The PDK used here is IHP SG13G2 with a modified .lib file: the timing, capacitance and power values were changed, while the .lef, .gds and wire RC files are unchanged. All results below are for the modified .lib, and differ from what the original PDK gives.

===== src/rtl/vga_rx_decoder.sv =====
// rtl/vga_rx_decoder.sv - recovers coordinates, data-enable and lock state from an incoming VGA sync/pixel stream
// Define VGA_RX_CRC_EN to add a per-frame CRC-16-CCITT over all displayed pixels.
`ifndef COLOR_RGB_DEPTH
`define COLOR_RGB_DEPTH 24
`endif
`ifndef H_DISP_LEN
`define H_DISP_LEN 11
`endif
`ifndef V_DISP_LEN
`define V_DISP_LEN 10
`endif

module vga_rx_decoder #(
  parameter int H_SYNC   = 128,
  parameter int H_BACK   = 88,
  parameter int H_DISP   = 800,
  parameter int H_TOTAL  = 1056,
  parameter int V_SYNC   = 4,
  parameter int V_BACK   = 23,
  parameter int V_DISP   = 600,
  parameter int V_TOTAL  = 628,
  parameter int SYNC_POL = 1
) (
  input  logic                        clk_vga,
  input  logic                        rst,
  input  logic                        h_sync_i,
  input  logic                        v_sync_i,
  input  logic [`COLOR_RGB_DEPTH-1:0] rgb_i,
  output logic [`H_DISP_LEN-1:0]      x_addr_o,
  output logic [`V_DISP_LEN-1:0]      y_addr_o,
  output logic                        de_o,
  output logic [`COLOR_RGB_DEPTH-1:0] rgb_o,
  output logic                        locked_o,
  output logic                        frame_start_o,
  output logic                        line_err_o,
  output logic                        frame_err_o,
  output logic [15:0]                 frame_crc_o,
  output logic                        crc_valid_o
);

  localparam int RGB_W = `COLOR_RGB_DEPTH;
  localparam int XW    = `H_DISP_LEN;
  localparam int YW    = `V_DISP_LEN;

  localparam logic        POL    = 1'(SYNC_POL);
  localparam logic [11:0] H_ACT0 = 12'(H_SYNC + H_BACK);
  localparam logic [11:0] H_ACT1 = 12'(H_SYNC + H_BACK + H_DISP);
  localparam logic [11:0] H_TOT  = 12'(H_TOTAL);
  localparam logic [10:0] V_ACT0 = 11'(V_SYNC + V_BACK);
  localparam logic [10:0] V_ACT1 = 11'(V_SYNC + V_BACK + V_DISP);
  localparam logic [10:0] V_TOT  = 11'(V_TOTAL);

  typedef enum logic [1:0] {UNLOCK, ACQ, LOCKED} lock_state_t;

  logic             s1_h, s1_v, s1_h_q, s1_v_q;
  logic [RGB_W-1:0] s1_rgb;
  logic             h_edge, v_edge;
  logic [10:0]      hcnt, hcnt_nxt;
  logic [9:0]       vcnt, vcnt_nxt;
  logic             h_seen, v_seen, err_seen;
  logic             h_err, v_err;
  lock_state_t      state, state_nxt;
  logic             lock_d, de_d, fs_d;
  logic [XW-1:0]    x_d;
  logic [YW-1:0]    y_d;
  logic [RGB_W-1:0] rgb_d;

  always_ff @(posedge clk_vga) begin
    if (rst) begin
      s1_h   <= 1'b0;
      s1_v   <= 1'b0;
      s1_h_q <= 1'b0;
      s1_v_q <= 1'b0;
      s1_rgb <= '0;
    end else begin
      s1_h   <= h_sync_i;
      s1_v   <= v_sync_i;
      s1_h_q <= s1_h;
      s1_v_q <= s1_v;
      s1_rgb <= rgb_i;
    end
  end

  // hcnt_nxt/vcnt_nxt are the coordinates of the pixel currently held in stage 1.
  always_comb begin
    h_edge   = (s1_h == POL) && (s1_h_q != POL);
    v_edge   = (s1_v == POL) && (s1_v_q != POL);
    hcnt_nxt = h_edge ? 11'd0 : ((hcnt == 11'h7FF) ? hcnt : hcnt + 11'd1);
    if (v_edge)
      vcnt_nxt = 10'd0;
    else if (h_edge && vcnt != 10'h3FF)
      vcnt_nxt = vcnt + 10'd1;
    else
      vcnt_nxt = vcnt;
    h_err = h_edge && h_seen && (({1'b0, hcnt} + 12'd1) != H_TOT);
    v_err = v_edge && v_seen && (({1'b0, vcnt} + 11'd1) != V_TOT);
  end

  always_ff @(posedge clk_vga) begin
    if (rst) begin
      hcnt     <= '0;
      vcnt     <= '0;
      h_seen   <= 1'b0;
      v_seen   <= 1'b0;
      err_seen <= 1'b0;
    end else begin
      hcnt   <= hcnt_nxt;
      vcnt   <= vcnt_nxt;
      h_seen <= h_seen | h_edge;
      v_seen <= v_seen | v_edge;
      if (v_edge)
        err_seen <= 1'b0;
      else if (h_err)
        err_seen <= 1'b1;
    end
  end

  always_ff @(posedge clk_vga) begin
    if (rst)
      state <= UNLOCK;
    else
      state <= state_nxt;
  end

  // A clean frame is one v period with no bad line, including the line closed by the v edge itself.
  always_comb begin
    state_nxt = state;
    case (state)
      UNLOCK: if (v_edge) state_nxt = ACQ;
      ACQ:    if (v_edge && !v_err && !h_err && !err_seen) state_nxt = LOCKED;
      LOCKED: if (h_err || v_err) state_nxt = UNLOCK;
      default: state_nxt = UNLOCK;
    endcase
  end

  always_comb begin
    lock_d = (state_nxt == LOCKED);
    de_d   = lock_d
             && ({1'b0, hcnt_nxt} >= H_ACT0) && ({1'b0, hcnt_nxt} < H_ACT1)
             && ({1'b0, vcnt_nxt} >= V_ACT0) && ({1'b0, vcnt_nxt} < V_ACT1);
    x_d    = de_d ? XW'(hcnt_nxt - H_ACT0[10:0]) : '0;
    y_d    = de_d ? YW'(vcnt_nxt - V_ACT0[9:0]) : '0;
    rgb_d  = de_d ? s1_rgb : '0;
    fs_d   = de_d && (hcnt_nxt == H_ACT0[10:0]) && (vcnt_nxt == V_ACT0[9:0]);
  end

  always_ff @(posedge clk_vga) begin
    if (rst) begin
      locked_o      <= 1'b0;
      de_o          <= 1'b0;
      x_addr_o      <= '0;
      y_addr_o      <= '0;
      rgb_o         <= '0;
      frame_start_o <= 1'b0;
      line_err_o    <= 1'b0;
      frame_err_o   <= 1'b0;
    end else begin
      locked_o      <= lock_d;
      de_o          <= de_d;
      x_addr_o      <= x_d;
      y_addr_o      <= y_d;
      rgb_o         <= rgb_d;
      frame_start_o <= fs_d;
      line_err_o    <= h_err;
      frame_err_o   <= v_err;
    end
  end

`ifdef VGA_RX_CRC_EN
  logic [15:0] crc_acc, crc_cur;

  function automatic logic [15:0] crc_step(input logic [15:0] c, input logic [RGB_W-1:0] d);
    logic [15:0] r;
    r = c;
    for (int i = RGB_W - 1; i >= 0; i--)
      r = {r[14:0], 1'b0} ^ ((r[15] ^ d[i]) ? 16'h1021 : 16'h0000);
    return r;
  endfunction

  // Accumulate from the registered outputs so the CRC covers exactly what downstream sees.
  always_comb crc_cur = de_o ? crc_step(crc_acc, rgb_o) : crc_acc;

  always_ff @(posedge clk_vga) begin
    if (rst) begin
      crc_acc     <= 16'hFFFF;
      frame_crc_o <= '0;
      crc_valid_o <= 1'b0;
    end else begin
      crc_valid_o <= 1'b0;
      if (v_edge) begin
        crc_acc <= 16'hFFFF;
        if (state == LOCKED) begin
          frame_crc_o <= crc_cur;
          crc_valid_o <= 1'b1;
        end
      end else begin
        crc_acc <= crc_cur;
      end
    end
  end
`else
  assign frame_crc_o = '0;
  assign crc_valid_o = 1'b0;
`endif

endmodule


===== config.mk =====
export PLATFORM = ihp-sg13g2
export DESIGN_NAME = vga_rx_decoder
export DESIGN_NICKNAME = d
export VERILOG_FILES = /design/src/rtl/vga_rx_decoder.sv
export SDC_FILE = /design/constraint.sdc
export NUM_CORES = 1
export LEC_CHECK = 0
export BUFFER_PORTS_ARGS = -buffer_cell sg13g2_buf_2
export CELL_PAD_IN_SITES_DETAIL_PLACEMENT = 0
export CELL_PAD_IN_SITES_GLOBAL_PLACEMENT = 1
export CORE_MARGIN = 35
export CORE_UTILIZATION = 48
export DETAILED_ROUTE_END_ITERATION = 6
export GPL_ROUTABILITY_DRIVEN = 0
export GPL_TIMING_DRIVEN = 0
export HOLD_SLACK_MARGIN = 0.1
export LIB_FILES = /design/modified/sg13g2_stdcell_typ_1p20V_25C.lib
export PLACE_DENSITY = 0.9
export REMOVE_ABC_BUFFERS = 1
export SYNTH_ARGS = -nofsm -noshare
export SYNTH_HDL_FRONTEND = slang
export SYNTH_SLANG_ARGS = --single-unit

===== constraint.sdc =====
create_clock -name clk_vga -period 7.8 [get_ports clk_vga]
set_clock_uncertainty 0.05 [all_clocks]
set_input_delay 0.39 -clock clk_vga [delete_from_list [all_inputs] [get_ports clk_vga]]
set_output_delay 0.39 -clock clk_vga [all_outputs]
set_load 0.02 [all_outputs]

===== ihp-sg13g2_excerpts/config.mk =====
# Excerpt of ihp-sg13g2/config.mk
# The design's config.mk overrides what is set with ?=.
export DONT_USE_CELLS += \
sg13g2_lgcp_1 \
sg13g2_sighold \
sg13g2_slgcp_1 \
sg13g2_dfrbp_2
export MIN_ROUTING_LAYER    ?= Metal2
export MAX_ROUTING_LAYER    ?= Metal5

===== ihp-sg13g2_excerpts/tech.lef =====
# Excerpt of ihp-sg13g2/lef/sg13g2_tech.lef
LAYER Metal1
  TYPE ROUTING ;
  DIRECTION HORIZONTAL ;
  PITCH 0.42 ;
  WIDTH 0.16 ;
END Metal1
LAYER Metal2
  TYPE ROUTING ;
  DIRECTION VERTICAL ;
  PITCH 0.48 ;
  WIDTH 0.20 ;
END Metal2
LAYER Metal3
  TYPE ROUTING ;
  DIRECTION HORIZONTAL ;
  PITCH 0.42 ;
  WIDTH 0.20 ;
END Metal3
LAYER Metal4
  TYPE ROUTING ;
  DIRECTION VERTICAL ;
  PITCH 0.48 ;
  WIDTH 0.20 ;
END Metal4
LAYER Metal5
  TYPE ROUTING ;
  DIRECTION HORIZONTAL ;
  PITCH 0.42 ;
  WIDTH 0.20 ;
END Metal5
# Excerpt of ihp-sg13g2/lef/sg13g2_stdcell.lef
SITE CoreSite
  CLASS CORE ;
  SIZE 0.48 BY 3.78 ;
END CoreSite

===== ihp-sg13g2_excerpts/setRC.tcl =====
# Excerpt of ihp-sg13g2/setRC.tcl
# kohm/um and pF/um, for estimates until the routed wires are extracted.
set_layer_rc -layer Metal2 -resistance 2.53519E-03 -capacitance 1.69121E-04
set_layer_rc -layer Metal3 -resistance 1.54329E-03 -capacitance 1.82832E-04
set_layer_rc -layer Metal4 -resistance 6.31424E-04 -capacitance 1.66454E-04
set_layer_rc -layer Metal5 -resistance 6.84051E-04 -capacitance 8.57431E-05
set_wire_rc -signal -resistance 2.07259E-03 -capacitance 1.73072E-04
set_wire_rc -clock -resistance 2.48603E-03 -capacitance 1.44812E-04

===== ihp-sg13g2_excerpts/modified/cells.lib =====
/* modified .lib: these are not the original PDK's values */
/* Excerpt of the modified library that the flow read. Cells: for some kinds of gate, the type with
   the most instances after synthesis of the first run. Some cells of the worst setup path after
   layout of the first run are included. Delay tables are given for some arcs of that path, cut to
   the rows and columns near its slews and loads. Further tables are examples, with their first few
   index points only. Other cells, attributes and tables are omitted. */
/* /design/modified/sg13g2_stdcell_typ_1p20V_25C.lib (modified) */
library (sg13g2_stdcell_typ_1p20V_25C) {
  delay_model : table_lookup;
  capacitive_load_unit (1,pf);
  leakage_power_unit : "1pW";
  time_unit : "1ns";
  voltage_unit : "1V";
  input_threshold_pct_fall : 50;
  input_threshold_pct_rise : 50;
  nom_voltage : 1.2;
  output_threshold_pct_fall : 50;
  output_threshold_pct_rise : 50;
  slew_lower_threshold_pct_fall : 20;
  slew_lower_threshold_pct_rise : 20;
  slew_upper_threshold_pct_fall : 80;
  slew_upper_threshold_pct_rise : 80;
  power_lut_template (POWER_7x7ds1) {
    variable_1 : input_transition_time;
    variable_2 : total_output_net_capacitance;
  }
  lu_table_template (TIMING_DELAY_7x7ds1) {
    variable_1 : input_net_transition;
    variable_2 : total_output_net_capacitance;
  }
  power_lut_template (passive_POWER_7x1ds1) {
    variable_1 : input_transition_time;
  }
  cell (sg13g2_a21oi_1) {
    area : 9.072;
    cell_leakage_power : 117.911;
    pin (Y) {
      direction : "output";
      function : "!((A1*A2)+B1)";
    }
    pin (A1) {
      direction : "input";
      capacitance : 0.00310434;
    }
    pin (A2) {
      direction : "input";
      capacitance : 0.00314097;
    }
    pin (B1) {
      direction : "input";
      capacitance : 0.00296464;
    }
  }
  cell (sg13g2_a21oi_2) {
    area : 14.5152;
    pin (Y) {
      direction : "output";
      function : "!((A1*A2)+B1)";
      timing () {
        related_pin : "A1";
        timing_sense : negative_unate;
        timing_type : combinational;
        cell_fall (TIMING_DELAY_7x7ds1) {
          index_1 ("0.0966, 0.174, 0.3294");
          index_2 ("0.001, 0.0468, 0.078");
          values ( \
            "0.0834783, 0.230115, 0.314815", \
            "0.105672, 0.278361, 0.367938", \
            "0.136172, 0.354836, 0.459217" \
          );
        }
      }
    }
    pin (A1) {
      direction : "input";
      capacitance : 0.00598743;
    }
    pin (A2) {
      direction : "input";
      capacitance : 0.00626269;
    }
    pin (B1) {
      direction : "input";
      capacitance : 0.00580931;
    }
  }
  cell (sg13g2_and3_1) {
    area : 12.7008;
    cell_leakage_power : 77.7309;
    pin (X) {
      direction : "output";
      function : "(A*B*C)";
      internal_power () {
        related_pin : "C";
        rise_power (POWER_7x7ds1) {
          index_1 ("0.0186, 0.0966, 0.174");
          index_2 ("0.001, 0.0234");
          values ( \
            "0.0107074, 0.0110904", \
            "0.0104757, 0.0108608", \
            "0.010435, 0.0107173" \
          );
        }
      }
    }
    pin (A) {
      direction : "input";
      capacitance : 0.00200322;
    }
    pin (B) {
      direction : "input";
      capacitance : 0.00198638;
    }
    pin (C) {
      direction : "input";
      capacitance : 0.00199276;
    }
  }
  cell (sg13g2_and4_2) {
    area : 16.3296;
    pin (X) {
      direction : "output";
      function : "(A*B*C*D)";
      timing () {
        related_pin : "C";
        timing_sense : positive_unate;
        timing_type : combinational;
        cell_rise (TIMING_DELAY_7x7ds1) {
          index_1 ("0.174, 0.3294, 0.6408");
          index_2 ("0.001, 0.0468");
          values ( \
            "0.352946, 0.516901", \
            "0.415207, 0.584401", \
            "0.513012, 0.690959" \
          );
        }
      }
    }
    pin (A) {
      direction : "input";
      capacitance : 0.0018752;
    }
    pin (B) {
      direction : "input";
      capacitance : 0.00196914;
    }
    pin (C) {
      direction : "input";
      capacitance : 0.00196741;
    }
    pin (D) {
      direction : "input";
      capacitance : 0.00197271;
    }
  }
  cell (sg13g2_buf_1) {
    area : 7.2576;
    cell_leakage_power : 56.2617;
    pin (X) {
      direction : "output";
      function : "A";
      timing () {
        related_pin : "A";
        timing_sense : positive_unate;
        timing_type : combinational;
        cell_rise (TIMING_DELAY_7x7ds1) {
          index_1 ("0.0186, 0.0966, 0.174, 0.3294, 0.6408");
          index_2 ("0.001, 0.0234, 0.039, 0.0648");
          values ( \
            "0.0780304, 0.181045, 0.249459, 0.362386", \
            "0.13027, 0.234288, 0.302814, 0.415563", \
            "0.162947, 0.268123, 0.336519, 0.449458", \
            "0.208666, 0.318245, 0.386512, 0.498941", \
            "0.270128, 0.390943, 0.458624, 0.57091" \
          );
        }
      }
    }
    pin (A) {
      direction : "input";
      capacitance : 0.00219549;
    }
  }
  cell (sg13g2_dfrbpq_1) {
    area : 48.9888;
    cell_leakage_power : 326.73;
    pin (Q) {
      direction : "output";
      function : "IQ";
      timing () {
        related_pin : "CLK";
        timing_sense : non_unate;
        timing_type : rising_edge;
        cell_rise (TIMING_DELAY_7x7ds1) {
          index_1 ("0.0186, 0.0966, 0.174");
          index_2 ("0.0234, 0.039, 0.0648");
          values ( \
            "0.330118, 0.394659, 0.501746", \
            "0.386956, 0.45167, 0.558223", \
            "0.425023, 0.48972, 0.596256" \
          );
        }
      }
    }
    pin (CLK) {
      direction : "input";
      capacitance : 0.00240962;
      internal_power () {
        rise_power (passive_POWER_7x1ds1) {
          index_1 ("0.0186, 0.0966, 0.174");
          values ( \
            "0.00983165, 0.00948784, 0.00951134" \
          );
        }
      }
    }
    pin (D) {
      direction : "input";
      capacitance : 0.00123507;
    }
    pin (RESET_B) {
      direction : "input";
      capacitance : 0.00442539;
    }
    ff (IQ,IQN) {
      clear : "RESET_B'";
      clocked_on : "CLK";
      next_state : "D";
    }
  }
  cell (sg13g2_inv_1) {
    area : 5.4432;
    cell_leakage_power : 39.062;
    pin (Y) {
      direction : "output";
      function : "!(A)";
      timing () {
        related_pin : "A";
        timing_sense : negative_unate;
        timing_type : combinational;
        cell_rise (TIMING_DELAY_7x7ds1) {
          index_1 ("0.0186, 0.0966, 0.174");
          index_2 ("0.001, 0.0234");
          values ( \
            "0.0302301, 0.124798", \
            "0.0585551, 0.187247", \
            "0.0727052, 0.236714" \
          );
        }
      }
    }
    pin (A) {
      direction : "input";
      capacitance : 0.00260938;
    }
  }
  cell (sg13g2_mux2_2) {
    area : 19.9584;
    cell_leakage_power : 148.46;
    pin (X) {
      direction : "output";
      function : "(!S*A0)+(S*A1)";
      timing () {
        related_pin : "A0";
        timing_sense : positive_unate;
        timing_type : combinational;
        cell_rise (TIMING_DELAY_7x7ds1) {
          index_1 ("0.0186, 0.0966, 0.174");
          index_2 ("0.001, 0.0468, 0.078");
          values ( \
            "0.0900114, 0.167762, 0.211974", \
            "0.127689, 0.205887, 0.250026", \
            "0.155061, 0.234901, 0.279026" \
          );
        }
      }
    }
    pin (A0) {
      direction : "input";
      capacitance : 0.00260576;
    }
    pin (A1) {
      direction : "input";
      capacitance : 0.00270275;
    }
    pin (S) {
      direction : "input";
      capacitance : 0.00473965;
    }
  }
  cell (sg13g2_nand2_1) {
    area : 7.2576;
    cell_leakage_power : 54.4346;
    pin (Y) {
      direction : "output";
      function : "!(A*B)";
      timing () {
        related_pin : "A";
        timing_sense : negative_unate;
        timing_type : combinational;
        cell_rise (TIMING_DELAY_7x7ds1) {
          index_1 ("0.0186, 0.0966, 0.174");
          index_2 ("0.001, 0.0234");
          values ( \
            "0.0279431, 0.106838", \
            "0.0537579, 0.159301", \
            "0.0666405, 0.200869" \
          );
        }
      }
    }
    pin (A) {
      direction : "input";
      capacitance : 0.0024819;
    }
    pin (B) {
      direction : "input";
      capacitance : 0.00256118;
    }
  }
  cell (sg13g2_nor2b_1) {
    area : 9.072;
    cell_leakage_power : 126.35;
    pin (Y) {
      direction : "output";
      function : "!(A+!B_N)";
      timing () {
        related_pin : "A";
        timing_sense : negative_unate;
        timing_type : combinational;
        cell_rise (TIMING_DELAY_7x7ds1) {
          index_1 ("0.0186, 0.0966, 0.174");
          index_2 ("0.001, 0.0234");
          values ( \
            "0.0356752, 0.169769", \
            "0.0588366, 0.205394", \
            "0.0713225, 0.23917" \
          );
        }
      }
      internal_power () {
        related_pin : "B_N";
        rise_power (POWER_7x7ds1) {
          index_1 ("0.0186, 0.0966");
          index_2 ("0.001, 0.0234");
          values ( \
            "0.00515169, 0.00534918", \
            "0.00503406, 0.00528684" \
          );
        }
      }
    }
    pin (A) {
      direction : "input";
      capacitance : 0.00333277;
    }
    pin (B_N) {
      direction : "input";
      capacitance : 0.00258316;
    }
  }
  cell (sg13g2_o21ai_1) {
    area : 9.072;
    cell_leakage_power : 72.1848;
    pin (Y) {
      direction : "output";
      function : "!((A1+A2)*B1)";
      timing () {
        related_pin : "A1";
        timing_sense : negative_unate;
        timing_type : combinational;
        cell_rise (TIMING_DELAY_7x7ds1) {
          index_1 ("0.0186, 0.0966");
          index_2 ("0.001, 0.0234, 0.039");
          values ( \
            "0.0942465, 0.315314, 0.466687", \
            "0.134441, 0.361005, 0.512778" \
          );
        }
      }
    }
    pin (A1) {
      direction : "input";
      capacitance : 0.00310183;
    }
    pin (A2) {
      direction : "input";
      capacitance : 0.00307335;
    }
    pin (B1) {
      direction : "input";
      capacitance : 0.00295286;
    }
  }
  cell (sg13g2_or2_1) {
    area : 9.072;
    cell_leakage_power : 85.0223;
    pin (X) {
      direction : "output";
      function : "(A+B)";
    }
    pin (A) {
      direction : "input";
      capacitance : 0.00246875;
    }
    pin (B) {
      direction : "input";
      capacitance : 0.00229712;
    }
  }
  cell (sg13g2_or4_1) {
    area : 14.5152;
    pin (X) {
      direction : "output";
      function : "(A+B+C+D)";
      timing () {
        related_pin : "A";
        timing_sense : positive_unate;
        timing_type : combinational;
        cell_fall (TIMING_DELAY_7x7ds1) {
          index_1 ("0.0186, 0.0966, 0.174");
          index_2 ("0.001, 0.0234");
          values ( \
            "0.29253, 0.429068", \
            "0.333641, 0.470146", \
            "0.363296, 0.500784" \
          );
        }
      }
    }
    pin (A) {
      direction : "input";
      capacitance : 0.00258785;
    }
    pin (B) {
      direction : "input";
      capacitance : 0.00249715;
    }
    pin (C) {
      direction : "input";
      capacitance : 0.00246439;
    }
    pin (D) {
      direction : "input";
      capacitance : 0.00238229;
    }
  }
  cell (sg13g2_tiehi) {
    area : 7.2576;
    cell_leakage_power : 32.517;
    pin (L_HI) {
      direction : "output";
      function : "1";
    }
  }
  cell (sg13g2_xnor2_1) {
    area : 14.5152;
    cell_leakage_power : 95.4358;
    pin (Y) {
      direction : "output";
      function : "!(A^B)";
      timing () {
        related_pin : "A";
        timing_sense : non_unate;
        timing_type : combinational;
        cell_rise (TIMING_DELAY_7x7ds1) {
          index_1 ("0.0186, 0.0966, 0.174");
          index_2 ("0.001, 0.0234");
          values ( \
            "0.069627, 0.238611", \
            "0.10488, 0.279786", \
            "0.12678, 0.31535" \
          );
        }
      }
    }
    pin (A) {
      direction : "input";
      capacitance : 0.00550935;
    }
    pin (B) {
      direction : "input";
      capacitance : 0.00498654;
    }
  }
}

The following results are with the modified .lib, not the original.
[After elaboration in Yosys (flattened, before gate mapping)]
Cells that the tools add are included.
Cells by class
  add/subtract/negate cells: 6
  multiply operators: 0
  div/mod/pow operators: 0
  magnitude comparators: 4
  equal/unequal tests: 9
  shifts and indexed selects: 0
  mux-type cells: 8
  bitwise operators: 5
  reductions and logical operators: 23
Operators with widths (count)
  $mux 11: 2
  $mux 10: 2
  $logic_and 1x1->1: 16
  $add 11x1->12 const B: 1
  $ne 12x11->1 const B: 1
  $add 10x1->11 const B: 1
  $add 11x1->11 const B: 1
  $eq 11x11->1 const B: 1
  $eq 11x8->1 const B: 1
  $ge 11x8->1 const B: 1
  $lt 11x10->1 const B: 1
  $ne 11x10->1 const B: 1
  $sub 11x8->11 const B: 1
  $add 10x1->10 const B: 1
  $eq 10x5->1 const B: 1
  $ge 10x5->1 const B: 1
  $lt 10x10->1 const B: 1
  $ne 10x10->1 const B: 1
  $sub 10x5->10 const B: 1
  $mux 2: 3
  $pmux 2 s3: 1
  $eq 2x2->1 const B: 2
  $reduce_or 2->1: 2
  $logic_not 1->1: 3
  other kinds (5): 8
Word-level totals
  register bits after elaboration: 104
  bits in latches: 0
  RAM bits: 0
  bits in read-only memories: 0
  input port bits: 28
  output and inout bits: 67
  logic and storage cells: 74
  memories kept: 0

[Longest topological paths before layout]
Gate-level depths: netlist of the first run.
  depth after elaboration: 17
  gate-level depth with buffers: 9
  mapped depth without buffers: 6

[Least setup slack after synthesis of the first run]
No wires, ideal clock.
  kind: flip-flop to flip-flop
  start: register hcnt[0]
  end: register y_addr_o[8]
  library setup time: 0.189 ns
  arrival time: 2.300 ns
  required time: 7.561 ns
  path slack: 5.262 ns
  stages on the path, launching flop included: 10
  buffers on the path: 3
  clock period less this slack: 2.538 ns
  cell sequence: dfrbpq_1 and4_1 buf_8 a21oi_2 or2_1 or4_1 a221oi_1 buf_8 buf_16 and4_1
On the way
  cells in the longest elaborated chain, start to end: 15
  elaborated cells between the ends (all ways): 23
  classes of those cells: add/sub (2); order compare (2); eq/ne (3); mux (5); bitwise (1); reduce/logical (10)
Ends and longest elaborated chain
  start: declaration: line 58  | logic [10:0] hcnt, hcnt_nxt;
  start signal: assignment: line 107  | hcnt <= hcnt_nxt;
  $add 11x1->12: line 95  | h_err = h_edge && h_seen && (({1'b0, hcnt} + 12'd1) != H_TOT);
  $ne 12x11->1: line 95
  $logic_and 1x1->1: line 95
  $logic_not 1->1: line 130  | ACQ: if (v_edge && !v_err && !h_err && !err_seen) state_nxt = LOCKED;
  $logic_and 1x1->1 (2 in series): line 130
  $mux 2: line 130
  $pmux 2 s3: line 128  | case (state)
  $eq 2x2->1: line 137  | lock_d = (state_nxt == LOCKED);
  $logic_and 1x1->1: line 139  | && ({1'b0, hcnt_nxt} >= H_ACT0) && ({1'b0, hcnt_nxt} < H_ACT1)
  $logic_and 1x1->1 (*): line 139
  $logic_and 1x1->1 (*) (2 in series): line 140  | && ({1'b0, vcnt_nxt} >= V_ACT0) && ({1'b0, vcnt_nxt} < V_ACT1);
  $not 1->1 (no line) (*)
  $reduce_or 2->1 (no line) (*)
  end signal: assignment: line 161  | y_addr_o <= y_d;
  end: declaration: line 30  | output logic [`V_DISP_LEN-1:0] y_addr_o,
Every way passes the cells marked *; elsewhere a longest branch is shown, timed or not.
A chain may end at the register's enable or synchronous reset.

[Worst setup path after layout of the first run]
  start: register hcnt[0]
  end: register x_addr_o[6]
On the way
  cells in the longest elaborated chain, start to end: 15
  elaborated cells between the ends (all ways): 24
  classes of those cells: add/sub (3); order compare (2); eq/ne (3); mux (5); bitwise (1); reduce/logical (10)
Ends and longest elaborated chain
  $add 11x1->12: line 95
  $ne 12x11->1: line 95
  $logic_and 1x1->1: line 95
  $logic_not 1->1: line 130
  $logic_and 1x1->1 (2 in series): line 130
  $mux 2: line 130
  $pmux 2 s3: line 128
  $eq 2x2->1: line 137
  $logic_and 1x1->1 (2 in series): line 139
  $logic_and 1x1->1 (2 in series): line 140
  $not 1->1 (no line)
  $reduce_or 2->1 (no line)
  end signal: assignment: line 151  | x_addr_o <= '0;
  end signal: assignment: line 160  | x_addr_o <= x_d;
  end: declaration: line 29  | output logic [`H_DISP_LEN-1:0] x_addr_o,
Parallel ways exist; a longest one is shown, timed or not.

[Use of the excerpt's cells after synthesis of the first run]
Instances and area
  dfrbpq_1: count 103, total area 5045.8 µm²
  and3_1: count 42, total area 533.4 µm²
  nor2b_1: count 38, total area 344.7 µm²
  buf_1: count 30, total area 217.7 µm²
  nand2_1: count 26, total area 188.7 µm²
  a21oi_1: count 22, total area 199.6 µm²
  o21ai_1: count 17, total area 154.2 µm²
  xnor2_1: count 8, total area 116.1 µm²
  inv_1: count 8, total area 43.5 µm²
  or2_1: count 5, total area 45.4 µm²
  or4_1: count 4, total area 58.1 µm²
  mux2_2: count 3, total area 59.9 µm²
  and4_2: count 3, total area 49.0 µm²
  a21oi_2: count 1, total area 14.5 µm²
  tiehi: count 1, total area 7.3 µm²
  types not in the excerpt (20): count 136, total area 1507.8 µm²
  total: count 447, total area 8585.7 µm²

[Worst setup path after layout of the first run, arc by arc]
Loads are pin plus wire capacitance. Wire resistance can move a delay away from a plain table lookup.
Launch
  kind: flip-flop to flip-flop
  launch clock arrival: 0.5491 ns
Arcs
  dfrbpq_1: arc CLK -> Q, transitions rise -> rise, input wire delay 0.0000 ns, slew at the input 0.0613 ns, output load 0.0282 pF, cell delay 0.3808 ns, output arrival 0.9299 ns
  and4_1: arc B -> X, transitions rise -> rise, input wire delay 0.0004 ns, slew at the input 0.1788 ns, output load 0.0122 pF, cell delay 0.3657 ns, output arrival 1.2960 ns
  buf_1: arc A -> X, transitions rise -> rise, input wire delay 0.0001 ns, slew at the input 0.1209 ns, output load 0.0380 pF, cell delay 0.3086 ns, output arrival 1.6048 ns
  a21oi_2: arc A1 -> Y, transitions rise -> fall, input wire delay 0.0008 ns, slew at the input 0.2520 ns, output load 0.0080 pF, cell delay 0.1510 ns, output arrival 1.7566 ns
  or2_1: arc B -> X, transitions fall -> fall, input wire delay 0.0001 ns, slew at the input 0.1033 ns, output load 0.0132 pF, cell delay 0.2443 ns, output arrival 2.0010 ns
  or4_1: arc A -> X, transitions fall -> fall, input wire delay 0.0001 ns, slew at the input 0.0905 ns, output load 0.0184 pF, cell delay 0.4361 ns, output arrival 2.4372 ns
  a221oi_1: arc B1 -> Y, transitions fall -> rise, input wire delay 0.0003 ns, slew at the input 0.1482 ns, output load 0.0062 pF, cell delay 0.2404 ns, output arrival 2.6778 ns
  buf_1: arc A -> X, transitions rise -> rise, input wire delay 0.0001 ns, slew at the input 0.1923 ns, output load 0.0222 pF, cell delay 0.2682 ns, output arrival 2.9461 ns
  buf_1: arc A -> X, transitions rise -> rise, input wire delay 0.0002 ns, slew at the input 0.1556 ns, output load 0.0361 pF, cell delay 0.3155 ns, output arrival 3.2618 ns
  buf_1: arc A -> X, transitions rise -> rise, input wire delay 0.0002 ns, slew at the input 0.2402 ns, output load 0.0334 pF, cell delay 0.3327 ns, output arrival 3.5947 ns
  and4_2: arc C -> X, transitions rise -> rise, input wire delay 0.0003 ns, slew at the input 0.2236 ns, output load 0.0022 pF, cell delay 0.3770 ns, output arrival 3.9720 ns
At the end point
  arrival time: 3.9721 ns
  required time: 8.1106 ns
  path slack: 4.1385 ns

The following results are with the modified .lib, not the original.
==> results of run 1 <==
## power groups by stage
stage	Clock (W)	Sequential [W]	Combinational, W
floorplan	0	0.000653	0.0000180
global placement	0	0.000653	0.0000297
detailed placement	0	0.000654	0.0000321
CTS	0.000394	0.000641	0.0000436
global route	0.000412	0.000641	0.0000505
finish	0.000385	0.000642	0.0000459
## metrics by stage
| stage | power [W] | utilization | cell area (um^2) | worst slack (ns) | instances |
|---|---|---|---|---|---|
| 6_report | 0.00107 | 0.628 | 10800 | 4.14 | 685 |
| 4_1_cts | 0.00108 | 0.628 | 10800 | 4.12 | 685 |
| 3_3_place_gp | 0.000683 | 0.561 | 9620 | 2.52 | 597 |
| 5_1_grt | 0.00110 | 0.628 | 10800 | 3.85 | 685 |
| 3_5_place_dp | 0.000686 | 0.576 | 9880 | 4.17 | 633 |
| 2_1_floorplan | 0.000671 | - | 8920 | 4.14 | 520 |
## state kept, by name, summed over array words and instances (netlist names), 2 cells and up
signal / count
state: 2
hcnt: 11
x_addr_o: 11
s1_rgb: 24
rgb_o: 24
y_addr_o: 10
vcnt: 10
## cell usage in the layout (no fill, tap or decap), types with 5 or more instances in the layout
cell type,instances
a21oi_1,22
a221oi_1,7
and2_1,14
and3_1,42
and4_1,6
buf_1,36
buf_2,86
buf_8,16
dfrbpq_1,103
dlygate4sd3_1,26
inv_1,8
nand2_1,26
nand2b_1,10
nand3_1,7
nand4_1,12
nor2_1,28
nor2b_1,38
nor3_1,13
nor4_1,10
o21ai_1,17
or2_1,5
tiehi,103
tielo,18
xnor2_1,8
## cells by family after synthesis
kind of cell    Yosys count  synth area share
simple gates            225             0.260
flops                   103             0.588
buf+inv                  54            0.0670
compound gates           50            0.0592
xor+xnor                  9            0.0152
mux                       4           0.00909
other cells               2           0.00169
## worst paths after layout
| check | from | to | slack, ns |
|---|---|---|---|
| worst max-delay path | hcnt[0]$_SDFF_PP0_ | x_addr_o[6]$_SDFF_PP0_ | 4.14 |
| worst min-delay path | rst | s1_h_q$_SDFF_PP0_ | 0.27 |
| worst max register to register | hcnt[0]$_SDFF_PP0_ | x_addr_o[6]$_SDFF_PP0_ | 4.14 |
| worst min register to register | s1_v$_SDFF_PP0_ | s1_v_q$_SDFF_PP0_ | 0.36 |
## critical path, stage by stage, from the launching register on
cell	delay, ns
dfrbpq_1	0.38
and4_1	0.37
buf_1	0.31
a21oi_2	0.15
or2_1	0.24
or4_1	0.44
a221oi_1	0.24
buf_1	0.27
buf_1	0.32
buf_1	0.33
and4_2	0.38
## final cells by class
class,instances,area share
Inverter,8,0.00404
Tie cell,121,0.0815
Multi-Input combinational cell,288,0.274
Timing Repair Buffer,139,0.128
Sequential cell,103,0.468
Clock buffer,26,0.0439
## layer usage
metal | track usage | vias up | part of all wire | wire, um
Metal4 | 0 | 0 | 0.013 | 226
Metal5 | 0 | - | 0 | 0
Metal3 | 0.0846 | 48 | 0.41 | 7350
Metal2 | 0.152 | 1609 | 0.57 | 10200
Metal1 | - | 1955 | - | -
## repair_timing
action                                  4_1_cts  5_1_grt
hold buffers                                 26        0
endpoints found under the hold margin        26        0
endpoints found under the setup margin        0        0
==> flow_metrics.env, run 1 <==
export IMPL_period_needed_ns=3.66
export IMPL_yosysSeqAreaShare=0.588
export IMPL_yosys_warnings=1
export IMPL_antennaDiodeCount=0
export IMPL_grtUsageTotal=0.0574
export IMPL_taps=0
export IMPL_rsz0062_at_grt="false"
export IMPL_drt_iter0_markers=146
export IMPL_critPathRequiredTime_ns=8.11
export IMPL_rows=34
export IMPL_peakVddDrop_mv=6.47
export IMPL_core_mm2=0.0171
export IMPL_synth_area_mm2=0.00859
export IMPL_post_cts_repair_setup_buffers=0
export IMPL_viasPerCell=5.27
export IMPL_status="finished with violations"
export IMPL_nFillCells=862
export IMPL_synthTopCellsByArea="dfrbpq_1 59%, and3_1 6.2%, nor2b_1 4.0%"
export IMPL_yosys_area_top_type="dfrbpq_1"
export IMPL_switching_share=0.134
export IMPL_io_pins=95
export IMPL_grt_first_pass_wirelength_um=26800
export IMPL_min_period_over_period=0.469
export IMPL_multiInputGateArea_mm2=0.00295
export IMPL_crit_type="flop to flop"
export IMPL_setup_violations_final=0
export IMPL_synth_seq_cells=103
export IMPL_die_w_um=204
export IMPL_synth_distinct_cells=35
export IMPL_htreeDepth=4
export IMPL_hold_depth=3
export IMPL_finalSetupTns_ns=0
export IMPL_clockBufferDepth=2
export IMPL_crit_path_end_kind="flop"
export IMPL_cts_tree="done"
export IMPL_area_growth_pct=25.5
export IMPL_start_util=0.501
export IMPL_syn_area_per_cell_um2=19.2
export IMPL_timing_hold_ws_ns=0.270
export IMPL_wl_per_cell_um=25.9
export IMPL_worst_slew_pin_slew_ns=0.495
export IMPL_maxCapViolations=0
export IMPL_combPwrFrac=0.043
export IMPL_arrival_ns=3.97
export IMPL_worstRegToRegCells=10
export IMPL_syn_inst=447
export IMPL_drv_fanout=1
export IMPL_die_area_mm2=0.0415
export IMPL_start_kind="flop"
export IMPL_cts_sinks=103
export IMPL_switching_power_w=0.000143
export IMPL_dr_pass1_iters=4
export IMPL_ff_latch_area_mm2=0.00505
export IMPL_yosysTopAreaCellShare=0.588
export IMPL_grt_max_degree=17
export IMPL_nets=706
export IMPL_clk_pin_slew_ns=0.06
export IMPL_die_y_um=204
export IMPL_leakage_nw=263
export IMPL_grt_pass1_vias=3722
export IMPL_hpwl_um=13900
export IMPL_min_path_type="input port to flop"
export IMPL_cts_resized=0
export IMPL_power_frac_seq=0.598
export IMPL_grt_antenna_before_repair=0
export IMPL_drc=0
export IMPL_power_density_mw_per_mm2=99.6
export IMPL_p_int_w=0.000929
export IMPL_wl_um=17800
export IMPL_vias=3612
export IMPL_critPathMaxFanout=8
export IMPL_synth_commonest_cells="103 x dfrbpq_1, 42 x and3_1, 38 x nor2b_1"
export IMPL_ant_nets=0
export IMPL_drive_gt1_frac=0.164
export IMPL_insertion_delay_ns=0.55
export IMPL_portBuffers=77
export IMPL_clockRootBuffer="buf_4"
export IMPL_worst_slew_margin_rel=0.803
export IMPL_grt_ovfl_total=0
export IMPL_synthFlopType="dfrbpq_1"
export IMPL_yosysMostFrequentCell="dfrbpq_1"
export IMPL_finalHoldViolations=0
export IMPL_max_freq_mhz=273
export IMPL_power_frac_clock=0.359
export IMPL_slew_viol_final=0
export IMPL_violations="fanout limit"
export IMPL_cts_buffers=17
No activity file was read; power rests on OpenSTA's default activity.
==> run 2: changes to the inputs <==
--- a/config.mk
+++ b/config.mk
@@ -9,13 +9,13 @@
 export CELL_PAD_IN_SITES_DETAIL_PLACEMENT = 0
 export CELL_PAD_IN_SITES_GLOBAL_PLACEMENT = 1
 export CORE_MARGIN = 35
-export CORE_UTILIZATION = 48
+export CORE_UTILIZATION = 45
 export DETAILED_ROUTE_END_ITERATION = 6
 export GPL_ROUTABILITY_DRIVEN = 0
 export GPL_TIMING_DRIVEN = 0
 export HOLD_SLACK_MARGIN = 0.1
 export LIB_FILES = /design/modified/sg13g2_stdcell_typ_1p20V_25C.lib
-export PLACE_DENSITY = 0.9
+export PLACE_DENSITY = 0.86
 export REMOVE_ABC_BUFFERS = 1
 export SYNTH_ARGS = -nofsm -noshare
 export SYNTH_HDL_FRONTEND = slang
==> constraint.sdc (replaced) <==
create_clock -name clk_vga -period 3.4 [get_ports clk_vga]
set_clock_uncertainty 0.05 [all_clocks]
set_input_delay 0.17 -clock clk_vga [delete_from_list [all_inputs] [get_ports clk_vga]]
set_output_delay 0.17 -clock clk_vga [all_outputs]
set_load 0.02 [all_outputs]
The following results are with the modified .lib, not the original.
==> flow_metrics.env, run 2 (synthesized netlist as in run 1, its figures left out) <==
export IMPL_cts_buffers=17
export IMPL_multiInputGateArea_mm2=0.00295
export IMPL_nets=715
export IMPL_start_util=0.471
export IMPL_crit_path_end_kind="flop"
export IMPL_status="finished with violations"
export IMPL_peakVddDrop_mv=3.04
export IMPL_drt_iter0_markers=156
export IMPL_cts_tree="done"
export IMPL_place_inst=634
export IMPL_clockRootBuffer="buf_4"
export IMPL_largestRegisters="rgb_o x24, s1_rgb x24"
export IMPL_grt_pass1_vias=3746
export IMPL_cts_sinks=103
export IMPL_hpwl_um=14200
export IMPL_grtUsageTotal=0.0556
export IMPL_taps=0
export IMPL_die_area_mm2=0.0433
export IMPL_portBuffers=77
export IMPL_startpoint="hcnt[0]$_SDFF_PP0_"
export IMPL_slowest_delay_ns=0.44
export IMPL_wl_metal2_um=10200
export IMPL_area_growth_pct=26.9
export IMPL_path_delay_family="simple AND/OR/NAND/NOR gates"
export IMPL_placedInstanceArea_mm2=0.00988
export IMPL_grt_antenna_before_repair=0
export IMPL_arrival_ns=3.52
export IMPL_regToRegEndpoint="rgb_o[1]$_SDFF_PP0_"
export IMPL_drv_fanout=1
export IMPL_setup_violations_final=0
export IMPL_min_period_over_period=0.939
export IMPL_violations="fanout limit"
export IMPL_die_y_um=208
export IMPL_crit_path_cell_trace="and4_1 > buf_2 > a21oi_2 > or2_1 > or4_1 > a221oi_1 > buf_2 > buf_2 > buf_4 > and3_1"
export IMPL_io_pins=95
export IMPL_dr_pass1_iters=5
export IMPL_htreeDepth=4
export IMPL_grt_max_degree=17
export IMPL_critPathMostFrequentCell="buf_2"
export IMPL_period_needed_ns=3.19
export IMPL_power_density_mw_per_mm2=227
export IMPL_finalHoldViolations=0
export IMPL_finalSetupTns_ns=0
export IMPL_final_cell_mix="103 x dfrbpq_1, 103 x tiehi, 96 x buf_2"
export IMPL_worst_slew_pin_slew_ns=0.450
export IMPL_antennaDiodeCount=0
export IMPL_crit_slowest_cell="or4_1"
export IMPL_wl_per_cell_um=25.9
export IMPL_worstRegToRegCells=10
export IMPL_fin_total_pwr_w=0.00247
export IMPL_r2r_slack_ns=0.21
export IMPL_max_freq_mhz=313
export IMPL_crit_type="flop to flop"
export IMPL_wl_metal3_um=7240
export IMPL_die_w_um=208
export IMPL_ff_latch_area_mm2=0.00505
export IMPL_start_kind="flop"
export IMPL_rows=35
export IMPL_grt_first_pass_wirelength_um=26900
export IMPL_wl_metal4_um=541
export IMPL_ant_nets=0
export IMPL_clk_pin_slew_ns=0.06
export IMPL_instances_no_fill=694
export IMPL_grt_ovfl_total=0
export IMPL_cp_depth=10
export IMPL_vias=3667
export IMPL_leakage_nw=296
export IMPL_maxCapViolations=0
export IMPL_slew_viol_final=0
export IMPL_min_path_type="input port to flop"
export IMPL_clockBufferDepth=2
export IMPL_drc=0
export IMPL_critPathRequiredTime_ns=3.72
export IMPL_core_mm2=0.0182
export IMPL_nFillCells=970
export IMPL_viasPerCell=5.28
export IMPL_drive_gt1_frac=0.177
export IMPL_critPathMaxFanout=8
export IMPL_crit_buf_inv=4
export IMPL_reg2reg_from="hcnt[0]$_SDFF_PP0_"
export IMPL_worst_slew_margin_rel=0.820
export IMPL_crit_end="rgb_o[1]$_SDFF_PP0_"
export IMPL_design_area_mm2=0.0109
export IMPL_insertion_delay_ns=0.55
export IMPL_wl_um=17900
run 2: cell types whose count changed in the layout (fill, tap and decap cells not counted):
| cell | delta |
|---|---|
| buf_1 | -5 |
| buf_2 | +10 |
| buf_4 | +1 |
| dlygate4sd3_1 | +3 |
run 2: through the flow:
step	worst slack, ns	hold WS (ns)	utilization
2_1_floorplan	-0.258	0.190	-
6_report	0.209	0.362	0.598
5_1_grt	-0.000618	0.324	0.598
3_3_place_gp	-1.88	0.330	0.528
4_1_cts	0.00230	0.336	0.595
3_5_place_dp	-0.126	0.331	0.542
run 2: cell type report:
class | count | area share
clock buffer | 26 | 0.0435
inverter | 8 | 0.00400
multi-input combinational | 288 | 0.271
sequential | 103 | 0.463
tie | 121 | 0.0806
timing repair buffer | 148 | 0.138
run 2: worst min path at each step:
stage | cells past startpoint | end | slack [ns] | from
after floorplan | 1 | s1_h$_SDFF_PP0_ | 0.19 | rst
after global placement | 2 | s1_rgb[11]$_SDFF_PP0_ | 0.33 | rgb_i[11]
after detailed placement | 2 | s1_v$_SDFF_PP0_ | 0.33 | v_sync_i
after CTS | 3 | s1_rgb[5]$_SDFF_PP0_ | 0.34 | rgb_i[5]
after global routing | 3 | s1_rgb[13]$_SDFF_PP0_ | 0.32 | rgb_i[13]
final | 3 | s1_h$_SDFF_PP0_ | 0.36 | h_sync_i
run 2: worst reg2reg max path, stage delays in order (launching register included):
cell and delay [ns]:
dfrbpq_1 0.39, and4_1 0.36, buf_2 0.23, a21oi_2 0.11, or2_1 0.25, or4_1 0.44
a221oi_1 0.20, buf_2 0.25, buf_2 0.25, buf_4 0.25, and3_1 0.23
run 2: what timing repair did:
action                                 CTS  global route
setup endpoints to repair               16            23
pin swaps                                1             3
gates cloned                             0             0
hold buffers                            29             0
setup buffers                            1             4
endpoints found under the hold margin   30             0
resized for setup                        3             9
run 2: where the power goes:
group	switching, W	internal (W)
Sequential	0.00000618	0.00147
Combinational	0.0000509	0.0000577
Clock	0.000278	0.000611
Total	0.000335	0.00213
run 2: metal layers:
| metal | global-route usage | vias to the layer above | part of all wire |
|---|---|---|---|
| Metal4 | 0.000305 | 0 | 0.030 |
| Metal3 | 0.0822 | 102 | 0.40 |
| Metal5 | 0 | - | 0 |
| Metal1 | - | 1971 | - |
| Metal2 | 0.147 | 1594 | 0.57 |
==> run 3: changes to the inputs <==
--- a/config.mk
+++ b/config.mk
@@ -5,7 +5,7 @@
 export SDC_FILE = /design/constraint.sdc
 export NUM_CORES = 1
 export LEC_CHECK = 0
-export BUFFER_PORTS_ARGS = -buffer_cell sg13g2_buf_2
+export BUFFER_PORTS_ARGS = -buffer_cell sg13g2_buf_4
 export CELL_PAD_IN_SITES_DETAIL_PLACEMENT = 0
 export CELL_PAD_IN_SITES_GLOBAL_PLACEMENT = 1
 export CORE_MARGIN = 35
The following results are with the modified .lib, not the original.
==> flow_metrics.env, run 3 (synthesized netlist as in run 1, its figures left out) <==
export IMPL_wl_per_cell_um=25.5
export IMPL_combPwrFrac=0.048
export IMPL_min_period_over_period=0.930
export IMPL_switching_share=0.136
export IMPL_core_mm2=0.0182
export IMPL_die_y_um=208
export IMPL_place_inst=634
export IMPL_rows=35
export IMPL_crit_slowest_cell="or4_1"
export IMPL_clockBufferDepth=2
export IMPL_power_frac_clock=0.359
export IMPL_violations="fanout limit"
export IMPL_wl_um=17700
export IMPL_nets=718
export IMPL_die_w_um=208
export IMPL_setup_violations_final=0
export IMPL_placedInstanceArea_mm2=0.0103
export IMPL_worst_slew_margin_rel=0.831
export IMPL_largestRegisters="rgb_o x24, s1_rgb x24"
export IMPL_taps=0
export IMPL_grt_pass1_vias=3741
export IMPL_path_delay_family="simple AND/OR/NAND/NOR gates"
export IMPL_insertion_delay_ns=0.55
export IMPL_setup_slack_ns=0.237
export IMPL_start_kind="flop"
export IMPL_critPathMaxFanout=8
export IMPL_final_cell_mix="103 x dfrbpq_1, 103 x tiehi, 79 x buf_4"
export IMPL_clockRootBuffer="buf_4"
export IMPL_fin_total_pwr_w=0.00248
export IMPL_crit_path_cell_trace="and4_1 > buf_2 > a21oi_2 > or2_1 > or4_1 > a221oi_1 > buf_2 > buf_1 > and4_1"
export IMPL_antennaDiodeCount=0
export IMPL_rsz0062_at_grt="false"
export IMPL_drive_gt1_frac=0.176
export IMPL_area_growth_pct=32.0
export IMPL_finalSetupTns_ns=0
export IMPL_drt_iter0_markers=179
export IMPL_min_path_type="flop to flop"
export IMPL_critPathRequiredTime_ns=3.69
export IMPL_htreeDepth=4
export IMPL_grtUsageTotal=0.0560
export IMPL_grt_max_degree=17
export IMPL_arrival_ns=3.46
export IMPL_hpwl_um=14100
export IMPL_instances_no_fill=697
export IMPL_crit_type="flop to flop"
export IMPL_worst_slew_pin_slew_ns=0.423
export IMPL_switching_power_w=0.000337
export IMPL_grt_antenna_before_repair=0
export IMPL_clk_pin_slew_ns=0.06
export IMPL_portBuffers=77
export IMPL_peakVddDrop_mv=2.15
export IMPL_ant_nets=0
export IMPL_die_area_mm2=0.0433
export IMPL_max_freq_mhz=316
export IMPL_cts_tree="done"
export IMPL_vias=3632
export IMPL_place_ws_ns=-0.0947
export IMPL_leakage_nw=291
export IMPL_grt_ovfl_total=0
export IMPL_p_int_w=0.00214
export IMPL_crit_buf_inv=3
export IMPL_cts_buffers=17
export IMPL_slew_viol_final=0
export IMPL_maxCapViolations=0
export IMPL_finalHoldViolations=0
export IMPL_design_area_mm2=0.0113
export IMPL_dr_pass1_iters=4
export IMPL_slowest_delay_ns=0.44
export IMPL_grt_first_pass_wirelength_um=27200
export IMPL_power_frac_seq=0.593
export IMPL_io_pins=95
export IMPL_start_util=0.471
export IMPL_viasPerCell=5.21
export IMPL_status="finished with violations"
export IMPL_crit_path_end_kind="flop"
export IMPL_drc=0
export IMPL_period_needed_ns=3.16
export IMPL_drv_fanout=1
export IMPL_cts_sinks=103
export IMPL_power_density_mw_per_mm2=219
[run 3: power by group through the flow]
stage	clock, W	sequential (W)	combinational (W)
6_report	0.000891	0.00147	0.000120
5_1_grt	0.000961	0.00147	0.000131
4_1_cts	0.000914	0.00147	0.000115
3_5_place_dp	0	0.00150	0.0000852
3_3_place_gp	0	0.00150	0.0000782
2_1_floorplan	0	0.00150	0.0000413
[run 3: repair_timing]
action / CTS / global route
pin swaps: 1 / 3
endpoints found under the hold margin: 31 / 0
setup buffers: 1 / 7
hold buffers: 29 / 0
setup endpoints to repair: 16 / 22
gates resized for setup: 4 / 8
gates cloned: 0 / 0
[run 3: metal layers]
metal	wire length, um	vias up	global-route usage	share of wire
Metal5	0	-	0	0
Metal2	10300	1569	0.151	0.58
Metal1	-	1974	-	-
Metal3	7030	89	0.0805	0.40
Metal4	425	0	0	0.024
[run 3: per-stage QoR]
| step | hold WS (ns) | util |
|---|---|---|
| after detailed placement | 0.330 | 0.565 |
| after global routing | 0.317 | 0.622 |
| final | 0.368 | 0.622 |
| after CTS | 0.346 | 0.618 |
| after floorplan | 0.190 | - |
| after global placement | 0.330 | 0.551 |
[run 3: cell type report]
class / instances / area, um^2
sequential: 103 / 5050
tie: 121 / 878
clock buffer: 26 / 474
multi-input combinational: 288 / 2950
fill: 898 / 6890
inverter: 8 / 43.5
timing repair buffer: 151 / 1940
[run 3: worst reg2reg max path, stage delays in order (launching register included)]
cell and delay [ns]:
dfrbpq_1 0.37, and4_1 0.36, buf_2 0.24, a21oi_2 0.11, or2_1 0.25, or4_1 0.44, a221oi_1 0.21, buf_2 0.25
buf_1 0.30, and4_1 0.37
[run 3: path summary, 6_finish.rpt]
kind                                  to          startpoint  depth (start not counted)  slack, ns
hold reg to reg        s1_v_q$_SDFF_PP0_     s1_v$_SDFF_PP0_                          1       0.37
setup reg to reg  y_addr_o[4]$_SDFF_PP0_  hcnt[0]$_SDFF_PP0_                          9       0.24
hold / removal         s1_v_q$_SDFF_PP0_     s1_v$_SDFF_PP0_                          1       0.37
setup / recovery  y_addr_o[4]$_SDFF_PP0_  hcnt[0]$_SDFF_PP0_                          9       0.24
